===== src/rtl/mem_read_arbiter_pkg.sv =====
// Shared defaults and state encoding for the graph-memory read arbiter.
package mem_read_arbiter_pkg;

    localparam int DEFAULT_ARB_PORTS   = 2;
    localparam int DEFAULT_MEM_TIMEOUT = 256;
    localparam int DEFAULT_MADDR_WIDTH = 16;
    localparam int DEFAULT_MDATA_WIDTH = 32;

    typedef enum logic {
        ST_IDLE = 1'b0,
        ST_WAIT = 1'b1
    } arb_state_e;

endpackage


===== src/rtl/mem_read_arbiter_picker.sv =====
// Round-robin picker: first requesting port after last_grant, wrapping modulo NUM_PORTS.
module rr_priority_picker #(
    parameter int NUM_PORTS     = 2,
    parameter int PORT_ID_WIDTH = 1
) (
    input  logic [NUM_PORTS-1:0]     req_i,
    input  logic [PORT_ID_WIDTH-1:0] last_grant_i,
    output logic [PORT_ID_WIDTH-1:0] grant_o,
    output logic                     any_req_o
);

    int                       idx;
    logic                     found;
    logic [PORT_ID_WIDTH-1:0] sel;

    always_comb begin
        grant_o = '0;
        found   = 1'b0;
        idx     = 0;
        sel     = '0;
        for (int k = 1; k <= NUM_PORTS; k++) begin
            idx = (int'(last_grant_i) + k) % NUM_PORTS;
            sel = PORT_ID_WIDTH'(idx);
            if (!found && req_i[sel]) begin
                found   = 1'b1;
                grant_o = sel;
            end
        end
    end

    assign any_req_o = |req_i;

endmodule


===== src/rtl/mem_read_arbiter.sv =====
// Shares one graph-memory read port among NUM_PORTS requesters, one outstanding read at a time.
//
// state   | meaning
// IDLE    | no transaction; arbitrate among req_valid
// WAIT    | read issued to memory, waiting for mem_read_ready or timeout
module mem_read_arbiter
    import mem_read_arbiter_pkg::*;
#(
    parameter int NUM_PORTS      = DEFAULT_ARB_PORTS,
    parameter int PORT_ID_WIDTH  = 1,
    parameter int MADDR_WIDTH    = DEFAULT_MADDR_WIDTH,
    parameter int MDATA_WIDTH    = DEFAULT_MDATA_WIDTH,
    parameter int TIMEOUT_CYCLES = DEFAULT_MEM_TIMEOUT
) (
    input  logic                           clock,
    input  logic                           reset,
    input  logic [NUM_PORTS-1:0]           req_valid,
    input  logic [NUM_PORTS*MADDR_WIDTH-1:0] req_addr,
    output logic [NUM_PORTS-1:0]           req_ready,
    output logic [NUM_PORTS-1:0]           rsp_valid,
    output logic [MDATA_WIDTH-1:0]         rsp_data,
    output logic                           rsp_error,
    output logic [MADDR_WIDTH-1:0]         mem_addr,
    output logic                           mem_read_enable,
    input  logic                           mem_read_ready,
    input  logic [MDATA_WIDTH-1:0]         mem_data,
    output logic                           busy,
    output logic [PORT_ID_WIDTH-1:0]       grant_id
);

    localparam int CNT_W = (TIMEOUT_CYCLES > 2) ? $clog2(TIMEOUT_CYCLES) : 1;
    localparam logic [CNT_W-1:0] CNT_LAST = CNT_W'(TIMEOUT_CYCLES - 1);

    arb_state_e               state_q, state_d;
    logic [PORT_ID_WIDTH-1:0] last_grant_q, last_grant_d;
    logic [PORT_ID_WIDTH-1:0] grant_id_q, grant_id_d;
    logic [MADDR_WIDTH-1:0]   mem_addr_q, mem_addr_d;
    logic                     mem_en_q, mem_en_d;
    logic [NUM_PORTS-1:0]     req_ready_q, req_ready_d;
    logic [NUM_PORTS-1:0]     rsp_valid_q, rsp_valid_d;
    logic                     rsp_error_q, rsp_error_d;
    logic [MDATA_WIDTH-1:0]   rsp_data_q, rsp_data_d;
    logic [CNT_W-1:0]         cnt_q, cnt_d;

    logic [PORT_ID_WIDTH-1:0] pick;
    logic                     any_req;

    rr_priority_picker #(
        .NUM_PORTS     (NUM_PORTS),
        .PORT_ID_WIDTH (PORT_ID_WIDTH)
    ) u_picker (
        .req_i        (req_valid),
        .last_grant_i (last_grant_q),
        .grant_o      (pick),
        .any_req_o    (any_req)
    );

    always_comb begin
        state_d      = state_q;
        last_grant_d = last_grant_q;
        grant_id_d   = grant_id_q;
        mem_addr_d   = mem_addr_q;
        mem_en_d     = mem_en_q;
        req_ready_d  = '0;
        rsp_valid_d  = '0;
        rsp_error_d  = 1'b0;
        rsp_data_d   = rsp_data_q;
        cnt_d        = cnt_q;
        case (state_q)
            ST_IDLE: begin
                if (any_req) begin
                    grant_id_d        = pick;
                    last_grant_d      = pick;
                    mem_addr_d        = req_addr[pick*MADDR_WIDTH +: MADDR_WIDTH];
                    mem_en_d          = 1'b1;
                    req_ready_d[pick] = 1'b1;
                    cnt_d             = '0;
                    state_d           = ST_WAIT;
                end
            end
            ST_WAIT: begin
                if (mem_read_ready) begin
                    rsp_data_d              = mem_data;
                    rsp_valid_d[grant_id_q] = 1'b1;
                    mem_en_d                = 1'b0;
                    state_d                 = ST_IDLE;
                end else if (cnt_q == CNT_LAST) begin
                    // Forced error response so a stuck memory cannot hang the requester.
                    rsp_data_d              = '0;
                    rsp_error_d             = 1'b1;
                    rsp_valid_d[grant_id_q] = 1'b1;
                    mem_en_d                = 1'b0;
                    state_d                 = ST_IDLE;
                end else begin
                    cnt_d = cnt_q + 1'b1;
                end
            end
            default: state_d = ST_IDLE;
        endcase
    end

    always_ff @(posedge clock) begin
        if (reset) begin
            state_q      <= ST_IDLE;
            last_grant_q <= PORT_ID_WIDTH'(NUM_PORTS - 1);
            grant_id_q   <= '0;
            mem_addr_q   <= '0;
            mem_en_q     <= 1'b0;
            req_ready_q  <= '0;
            rsp_valid_q  <= '0;
            rsp_error_q  <= 1'b0;
            rsp_data_q   <= '0;
            cnt_q        <= '0;
        end else begin
            state_q      <= state_d;
            last_grant_q <= last_grant_d;
            grant_id_q   <= grant_id_d;
            mem_addr_q   <= mem_addr_d;
            mem_en_q     <= mem_en_d;
            req_ready_q  <= req_ready_d;
            rsp_valid_q  <= rsp_valid_d;
            rsp_error_q  <= rsp_error_d;
            rsp_data_q   <= rsp_data_d;
            cnt_q        <= cnt_d;
        end
    end

    assign req_ready       = req_ready_q;
    assign rsp_valid       = rsp_valid_q;
    assign rsp_error       = rsp_error_q;
    assign rsp_data        = rsp_data_q;
    assign mem_addr        = mem_addr_q;
    assign mem_read_enable = mem_en_q;
    assign grant_id        = grant_id_q;
    assign busy            = (state_q == ST_WAIT);

endmodule


===== config.mk =====
export PLATFORM = asap7
export DESIGN_NAME = mem_read_arbiter
export DESIGN_NICKNAME = d
export VERILOG_FILES = /design/src/rtl/mem_read_arbiter_pkg.sv /design/src/rtl/mem_read_arbiter_picker.sv /design/src/rtl/mem_read_arbiter.sv
export SDC_FILE = /design/constraint.sdc
export NUM_CORES = 1
export LEC_CHECK = 0
export BUFFER_PORTS_ARGS = -buffer_cell BUFx2_ASAP7_75t_R
export CORE_MARGIN = 1
export CORE_UTILIZATION = 35
export CORNER = BC
export DETAILED_ROUTE_END_ITERATION = 10
export GPL_TIMING_DRIVEN = 0
export PLACE_DENSITY = 0.67
export SLEW_MARGIN = 20
export SYNTH_ARGS = -nofsm -noshare
export SYNTH_HDL_FRONTEND = slang
export SYNTH_SLANG_ARGS = --single-unit

===== constraint.sdc =====
# times in ps, capacitances in fF
create_clock -name clock -period 229 [get_ports clock]
set_input_delay 57.25 -clock clock [delete_from_list [all_inputs] [get_ports clock]]
set_output_delay 57.25 -clock clock [all_outputs]
set_load 10 [all_outputs]

==> key figures, run 1 <==
Floorplanning
  • Die Y: approximately 13 µm
  • Die W: 12.9 µm
  • Row Count: 40
  • Core Box Area: approximately 120 µm²
  • Initial Util: 35.6%
  • IO Count: between 100 and 150
  • Full die area: approximately 170 µm²

Placement
  • Input/output buffers: ~120
  • RD Place Congestion: between 0.5 and 0.6
  • Post-place setup slack: around 13 ps
  • HPWL after DPL: a little under 800 µm

Logic synthesis
  • Main flop type after synthesis: DFFHQNx1
  • Synthesis-stage register bit count: between 60 and 70
  • Post-synthesis xor/xnor area fraction: 0%
  • Yosys top cell by area: DFFHQNx1
  • Synthesized net count: 400
  • Asr flop ratio synth: 0%
  • Synthesized area: 41.7 µm²
  • Warnings, synthesis: 1
  • Post-synthesis cell type count: 26
  • Synth Area per Inst: about 0.13 µm²
  • Largest family of logic cells by synthesized area: compound AO/OA/AOI/OAI gates
  • Compound-Gate Fraction of Synth Area: between 20% and 30%
  • Ranking of synthesized cells by area: DFFHQNx1 (45%), OA211x2 (9.0%), AO32x1 (8.4%)
  • Post-synthesis simple-gate area fraction: approximately 12%
  • Area share of fa/ha/maj cells after synthesis: 0%
  • Post-synthesis sequential area ratio: 45.5%
  • Gate Count Post-Synth: approximately 330
  • Synth top area share: 45.5%

Power and ir drop
  • Pwr Density: ~19000 nW/µm²
  • Clk pwr share: roughly 29%
  • Net Sw Frac: between 30 and 40%
  • Flop pwr share: between 40 and 50%
  • Switching Power: about 0.00034 W
  • Pint: approximately 0.00071 W
  • Leak: about 33 nW
  • Max VDD drop: between 8 and 9 mV
  • Logic pwr share: 25.5%

Clocking
  • Clock Sink Count: 65
  • Worst-case clock buffer depth: 2
  • CTS tree: built
  • CTS buffer count: 9
  • Quantity of hold-fixing buffers added after cts: 0
  • Worst-path clk slew: 17 ps
  • H-tree depth: 3
  • Worst-Skew Late Latency: between 40 and 50 ps
  • Clock Root Buffer: BUFx4
  • Setup Buffers After CTS: 0

Routing
  • WL per Instance: between 1.5 and 2 µm
  • Via density: roughly 6.4
  • DRT M2 WL: 370 µm
  • DRT antenna net count: 0
  • Routed WL: roughly 1000 µm
  • M3 wire len: around 450 µm
  • DR vias: ~3500
  • First drt pass iteration count: 4
  • M4 Wirelength: around 110 µm
  • Iter 0 DRT Violations: between 80 and 90
  • DR DRC count: 0

Setup path
  • Endpoint type of the worst setup path: output port
  • Worst-case reg-to-reg path depth: 7
  • Critical Path End: busy
  • Worst EP required: 172 ps
  • Worst EP arrival: 163 ps
  • Setup CP Type: flop to output port
  • R2R Setup Slk: between 10 and 15 ps
  • RR Startpoint: cnt_q[1]$_SDFFE_PP0P_
  • Worst r2r dst: rsp_data[18]$_SDFFE_PP0P_
  • Critical path launch point: busy$_SDFF_PP0_
  • Startpoint types: flop
  • CP max FO: 10

Timing
  • Final setup viols: 0
  • Relative slew slack: 82.2%
  • Post-Route Setup TNS: 0 ps
  • Final hold slack: approximately 24 ps
  • Final hold violation count: 0
  • Min Tclk post-route: around 220 ps
  • RSZ-0062 raised after global routing: false
  • Worst-margin pin slew: ~57 ps
  • Achievable Freq: around 4500 MHz
  • Max Slew Vio Count: 0
  • Final setup margin: between 8 and 9 ps
  • Tcrit/Tclk final: between 90% and 100%
  • Final clock skew: around 2.8 ps

Finish
  • Layout overhead on the synthesized area: 31.3%
  • Ant. Diodes: 0
  • Reg area: around 19 µm²
  • FILL cells: between 600 and 700
  • Share of layout cells above drive strength 1: slightly below 50%
  • Multi-input gate area: around 17 µm²
  • Nets: approximately 530

Global route
  • Grt total ovfl: 0
  • Global-route wire length before repair: ~1500 µm
  • Pin count of the biggest net entering global routing: 12
  • Vias in the first global route: 3336
  • Total Routing Usage GR: 7.11%

Flow run
  • Max-cap violation count: 0

Worst hold path
  • Class of the worst hold path: input port to flop

Status
  • Outcome: completed
[through the flow]
stage	instances	instance area [µm²]	total power (W)	util [%]
floorplan	331	41.7	0.000685	-
global placement	534	53.0	0.000753	45.2
detailed placement	534	53.0	0.000754	45.2
CTS	549	54.6	0.00105	46.6
global route	549	54.7	0.00107	46.7
finish	549	54.7	0.00104	46.7
[routing by layer]
metal	up-vias	global-route usage, %	share of wire, %
M7	-	0	0
M6	0	0	0
M5	0	3.38	7.2
M4	84	3.32	11
M3	256	13.1	45
M2	1782	15.3	37
M1	1411	-	-
[synth_stat cells (2+ instances only)]
cell type,n
AND2x2,5
AND3x1,7
AO21x1,20
AO32x1,30
AOI21x1,3
BUFx2,23
BUFx6f,3
DFFHQNx1,65
INVx1,71
NAND2x1,20
NOR2x1,2
OA211x2,32
OA21x2,20
OAI21x1,5
OR2x2,3
OR3x1,9
OR4x1,2
OR5x1,3
[power groups by stage]
stage	clock network [W]	registers [W]	logic [W]
2_1_floorplan	0	0.000488	0.000197
3_3_place_gp	0	0.000488	0.000264
3_5_place_dp	0	0.000489	0.000265
4_1_cts	0.000308	0.000474	0.000266
5_1_grt	0.000323	0.000475	0.000276
6_report	0.000304	0.000474	0.000266
[flip-flops by register name, summed over array words and instances (netlist names)]
name / cells
rsp_data: 32
mem_addr: 16
cnt_q: 8
req_ready: 2
rsp_valid: 2
busy: 1
grant_id: 1
last_grant_q: 1
mem_read_enable: 1
rsp_error: 1
[worst max-delay path: stages, from the launching register on]
cell and delay, ps:
DFFHQNx1 39, BUFx6f 18, INVx1 13, BUFx4f 20, BUFx4f 22
[kinds of logic after synthesis]
group / Yosys count
AOI/OAI and AO/OA: 112
buffers and inverters: 98
DFF: 65
and+or+nand+nor: 56
[cell type report]
cell class | instances | area share, %
sequential | 65 | 34.6
multi-input combinational | 168 | 31.8
timing repair buffer | 123 | 16.5
inverter | 71 | 5.68
tap | 80 | 4.26
buffer | 27 | 4.21
clock buffer | 11 | 2.32
clock inverter | 4 | 0.586
[cell usage in the layout (no fill, tap or decap), types with 3 or more instances in the layout]
cell type and instances:
AND2x2 5, AND3x1 7, AO21x1 20, AO32x1 30
AOI21x1 3, BUFx2 144, BUFx4 9, BUFx4f 3
BUFx6f 4, DFFHQNx1 65, INVx1 71, INVx3 3
NAND2x1 20, OA211x2 32, OA21x2 20, OAI21x1 5
OR2x2 3, OR3x1 9, OR5x1 3
[worst min-delay path by stage]
| stage | to | cells past startpoint | start |
|---|---|---|---|
| final | rsp_data[9]$_SDFFE_PP0P_ | 2 | mem_data[9] |
| after global routing | rsp_data[14]$_SDFFE_PP0P_ | 2 | mem_data[14] |
| after CTS | rsp_data[26]$_SDFFE_PP0P_ | 2 | mem_data[26] |
| after detailed placement | rsp_data[26]$_SDFFE_PP0P_ | 2 | rsp_data[26]$_SDFFE_PP0P_ |
| after global placement | rsp_data[10]$_SDFFE_PP0P_ | 2 | rsp_data[10]$_SDFFE_PP0P_ |
| after floorplan | rsp_valid[1]$_SDFF_PP0_ | 2 | grant_id$_SDFFE_PP0P_ |
[timing repair]
item,in CTS,in global routing
resized for setup,2,3
hold endpoints to repair,0,0
endpoints found under the setup margin,1,1
Power figures use the tool's default switching activity.
==> run 2: changes to the inputs <==
Settings changed: CAP_MARGIN from default to 10, CORE_ASPECT_RATIO from default to 0.8, CTS_CLUSTER_DIAMETER from default to 10.
==> run 2 against run 1 <==
Hold slack got worse by 0.43 ps. Setup slack improved by 0.80 ps. Clock-buffer cell count unchanged. First-iteration DRC count grew 6.7%. Final cell count is 1.6% lower. Combinational power barely moved. Total power is 1.4% higher. Critical path type unchanged. Critical endpoint unchanged.
==> key figures, run 2 (synthesis results as in run 1) <==
Clocking
  • Clock Sink Count: 65
  • Setup Buffers After CTS: 0
  • CTS tree: built
  • Worst-Skew Late Latency: between 40 and 50 ps
  • Quantity of hold-fixing buffers added after cts: 0
  • Worst-path clk slew: roughly 18 ps
  • Post-CTS Resized: 2
  • Worst-case clock buffer depth: 2
  • CTS buffer count: 9
  • Clock Root Buffer: BUFx4
  • H-tree depth: 3

Routing
  • DR vias: 3506
  • DR DRC count: 0
  • First drt pass iteration count: 4
  • DRT antenna net count: 0
  • Iter 0 DRT Violations: 95
  • Routed WL: between 1000 and 1500 µm
  • Via density: approximately 6.5
  • WL per Instance: 1.87 µm

Power and ir drop
  • Pwr Density: ~19000 nW/µm²
  • Max VDD drop: between 5 and 6 mV
  • Leak: approximately 33 nW

Floorplanning
  • Core Box Area: 115 µm²
  • Row Count: 35
  • Die W: between 10 and 15 µm
  • IO Count: around 130
  • Die Y: around 12 µm
  • Full die area: 167 µm²
  • Initial Util: between 30% and 40%

Global route
  • Global-route wire length before repair: around 1500 µm
  • Pin count of the biggest net entering global routing: 13
  • Grt total ovfl: 0
  • Vias in the first global route: between 3000 and 4000
  • Total Routing Usage GR: around 7.3%

Timing
  • Worst-margin pin slew: a little under 60 ps
  • Final hold violation count: 0
  • Achievable Freq: ~4500 MHz
  • Max Slew Vio Count: 0
  • Tcrit/Tclk final: between 90% and 100%
  • Min Tclk post-route: between 200 and 250 ps
  • Relative slew slack: 81.7%
  • RSZ-0062 raised after global routing: false
  • Final clock skew: approximately 2.2 ps
  • Final setup viols: 0
  • Post-Route Setup TNS: 0 ps

Setup path
  • Setup CP Type: flop to output port
  • CP peak stage delay: 37 ps
  • Crit path cell chain: BUFx3 -> INVx1 -> BUFx6f -> BUFx4f
  • Startpoint types: flop
  • CP max FO: 10
  • Endpoint type of the worst setup path: output port
  • Worst EP arrival: about 160 ps
  • Critical path's slowest cell: DFFHQNx1
  • Worst EP required: around 170 ps

Finish
  • FILL cells: 626
  • Most common cell after layout, fill and taps aside: BUFx2
  • Ant. Diodes: 0
  • Nets: ~530
  • Most frequent cells in the layout: BUFx2 (144), INVx1 (71), DFFHQNx1 (65)
  • Share of layout cells above drive strength 1: between 40% and 50%
  • Layout overhead on the synthesized area: 30.8%
  • Max reg flops: 32
  • Design area: 54.5 µm²

Status
  • Outcome: completed

Flow run
  • Max-cap violation count: 0

Worst hold path
  • Class of the worst hold path: input port to flop

Placement
  • Input/output buffers: between 100 and 150
  • HPWL after DPL: between 700 and 800 µm
  • Area post-placement: roughly 53 µm²
  • RD Place Congestion: around 0.55
==> run 2: layout make-up <==
type                       instances  area [µm²]  share of cell area (%)
sequential                        65        19.0                    34.8
multi-input combinational        168        17.4                    32.0
timing repair buffer             123        9.01                    16.5
inverter                          71        3.11                    5.70
buffer                            27        2.27                    4.17
tap                               70        2.04                    3.74
clock buffer                      11        1.27                    2.33
clock inverter                     5       0.452                   0.829
==> run 2: metal layers <==
layer	GRT usage, %	routed length [µm]
M7	0	0
M6	0	0
M5	3.21	69
M4	3.15	129
M3	12.9	424
M2	16.7	388
==> run 2: final timing paths <==
check	from	to	slack [ps]	depth (start not counted)
hold / removal	mem_data[21]	rsp_data[21]$_SDFFE_PP0P_	24	2
setup reg to reg	cnt_q[1]$_SDFFE_PP0P_	rsp_data[19]$_SDFFE_PP0P_	15	7
hold reg to reg	rsp_data[16]$_SDFFE_PP0P_	rsp_data[16]$_SDFFE_PP0P_	43	2
setup / recovery	busy$_SDFF_PP0_	busy	9	4
==> run 2: critical path, delay by kind of cell, from the launching register on <==
family                 cells  cell delay (ps)
flip-flops                 1               37
buffers and inverters      4               74
==> run 2: power breakdown <==
| group | switching (W) | internal (W) | leakage (nW) | total (W) |
|---|---|---|---|---|
| Sequential | 0.0000126 | 0.000461 | 10.6 | 0.000473 |
| Clock | 0.000171 | 0.000148 | 1.34 | 0.000319 |
| Combinational | 0.000166 | 0.000101 | 21.0 | 0.000266 |
==> run 2: through the flow <==
| stage | std cells | hold WS [ps] | util, % | power (W) | worst slack [ps] |
|---|---|---|---|---|---|
| after floorplan | 331 | 46.1 | - | 0.000685 | 26.0 |
| after global placement | 524 | 43.0 | 45.9 | 0.000753 | 14.0 |
| after detailed placement | 524 | 43.3 | 45.9 | 0.000754 | 12.5 |
| after CTS | 540 | 22.9 | 47.4 | 0.00106 | 3.13 |
| after global routing | 540 | 20.5 | 47.5 | 0.00109 | 1.92 |
| final | 540 | 23.7 | 47.5 | 0.00106 | 9.20 |
==> run 3: changes to the inputs <==
Clock period 229 ps to 280 ps, I/O delays scaled along.
==> run 3 against run 2 <==
Critical path depth unchanged. Highest routed layer unchanged. Sequential power decreased by 18%. Routed wire length decreased by 0.20%. Hold slack improved by 13 ps. Core utilization decreased by 0.10 points. Final cell count unchanged. Largest cell class unchanged. Combinational power decreased by 18%. Setup slack improved by 22 ps.
==> key figures, run 3 (synthesis results as in run 1) <==
Placement
  • Post-place setup slack: between 50 and 60 ps
  • HPWL after DPL: about 770 µm
  • RD Place Congestion: 0.552
  • Input/output buffers: roughly 120
  • Dpl cells: 524

Timing
  • Final clock skew: roughly 2.3 ps
  • Post-Route Setup TNS: 0 ps
  • Final setup viols: 0
  • Relative slew slack: 81.7%
  • RSZ-0062 raised after global routing: false
  • Final hold violation count: 0
  • Tcrit/Tclk final: 88.8%
  • Max Slew Vio Count: 0
  • Worst-margin pin slew: approximately 59 ps
  • Final hold slack: 36.5 ps
  • Min Tclk post-route: approximately 250 ps
  • Achievable Freq: approximately 4000 MHz
  • Final setup margin: approximately 31 ps

Clocking
  • Worst-Skew Late Latency: approximately 46 ps
  • Worst-path clk slew: ~18 ps
  • Setup Buffers After CTS: 0
  • CTS buffer count: 9
  • CTS tree: built
  • Quantity of hold-fixing buffers added after cts: 0
  • Worst-case clock buffer depth: 2
  • Clock Sink Count: 65
  • Clock Root Buffer: BUFx4
  • H-tree depth: 3
  • Post-CTS Resized: 0

Finish
  • Most common cell after layout, fill and taps aside: BUFx2
  • Reg area: roughly 19 µm²
  • Most frequent cells in the layout: BUFx2 (146), INVx1 (71), DFFHQNx1 (65)
  • Finished Layout Cells: between 500 and 600
  • FILL cells: just over 600
  • Nets: 534
  • Multi-input gate area: between 15 and 20 µm²
  • Layout overhead on the synthesized area: 30.5%
  • Share of layout cells above drive strength 1: about half
  • Max reg flops: 32
  • Ant. Diodes: 0

Global route
  • Vias in the first global route: approximately 3400
  • Global-route wire length before repair: 1540 µm
  • Grt total ovfl: 0
  • Pin count of the biggest net entering global routing: 13
  • Total Routing Usage GR: 7.28%

Routing
  • Routed WL: roughly 1000 µm
  • DRT M2 WL: 387 µm
  • DR DRC count: 0
  • M4 Wirelength: 132 µm
  • DR vias: around 3500
  • First drt pass iteration count: 4
  • M3 wire len: 422 µm
  • WL per Instance: approximately 1.9 µm
  • DRT antenna net count: 0
  • Via density: 6.53
  • Iter 0 DRT Violations: just over 100

Power and ir drop
  • Leak: 32.8 nW
  • Flop pwr share: 44.8%
  • Total design power: around 0.00087 W
  • Logic pwr share: ~25%
  • Switching Power: approximately 0.00029 W
  • Clk pwr share: 30.2%
  • Max VDD drop: about 4.7 mV
  • Net Sw Frac: 33.0%
  • Pint: 0.000579 W
  • Pwr Density: approximately 16000 nW/µm²

Setup path
  • RR Startpoint: cnt_q[1]$_SDFFE_PP0P_
  • R2R Setup Slk: about 66 ps
  • CP max FO: 10
  • Critical path launch point: busy$_SDFF_PP0_
  • Worst-case reg-to-reg path depth: 7
  • Critical Path End: busy
  • Worst r2r dst: rsp_data[12]$_SDFFE_PP0P_
  • Worst EP arrival: ~180 ps
  • Endpoint type of the worst setup path: output port
  • Startpoint types: flop
  • Worst EP required: 210 ps
  • Setup CP Type: flop to output port

Floorplanning
  • Initial Util: about 36%
  • Die W: about 14 µm
  • Row Count: 35
  • Die Y: between 10 and 15 µm
  • Core Box Area: between 100 and 150 µm²
  • Full die area: 167 µm²
  • IO Count: 125

Worst hold path
  • Class of the worst hold path: input port to flop

Status
  • Outcome: completed

Flow run
  • Max-cap violation count: 0
run 3: worst min-delay path by stage:
stage / end / cells after the start / startpoint / slack, ps
after floorplan: rsp_valid[1]$_SDFF_PP0_ / 2 / grant_id$_SDFFE_PP0P_ / 46
after global placement: rsp_data[16]$_SDFFE_PP0P_ / 2 / rsp_data[16]$_SDFFE_PP0P_ / 43
after detailed placement: rsp_data[22]$_SDFFE_PP0P_ / 2 / rsp_data[22]$_SDFFE_PP0P_ / 43
after CTS: rsp_data[13]$_SDFFE_PP0P_ / 2 / mem_data[13] / 36
after global routing: rsp_data[13]$_SDFFE_PP0P_ / 2 / mem_data[13] / 33
final: rsp_data[21]$_SDFFE_PP0P_ / 2 / mem_data[21] / 37
run 3: power groups by stage:
stage	sequential [W]	clock [W]	combinational (W)
after detailed placement	0.000400	0	0.000217
after global placement	0.000400	0	0.000216
after global routing	0.000388	0.000276	0.000225
after floorplan	0.000399	0	0.000161
final	0.000387	0.000261	0.000217
after CTS	0.000387	0.000265	0.000217
run 3: area by class of cell:
cell class / instances / share of cell area (%)
Inverter: 71 / 5.71
Tap cell: 70 / 3.75
Multi-Input combinational cell: 168 / 32.0
Timing Repair Buffer: 123 / 16.5
Clock inverter: 5 / 0.831
Sequential cell: 65 / 34.8
Buffer: 27 / 4.05
Clock buffer: 11 / 2.33
run 3: per-stage QoR:
step           util [%]  instance area (µm²)
2_1_floorplan         -                 41.7
3_3_place_gp       45.9                 52.7
6_report           47.4                 54.4
3_5_place_dp       45.9                 52.7
4_1_cts            47.4                 54.4
5_1_grt            47.4                 54.4
run 3: metal layers:
layer / global-route usage (%) / share of wire, %
M3: 12.9 / 42
M4: 3.22 / 13
M5: 3.21 / 6.7
M2: 16.7 / 38
M7: 0 / 0
M6: 0 / 0
run 3: worst max-delay path: stages (launching register included):
cell and delay (ps):
DFFHQNx1 36, BUFx3 21, INVx1 14, BUFx2 26
BUFx2 31
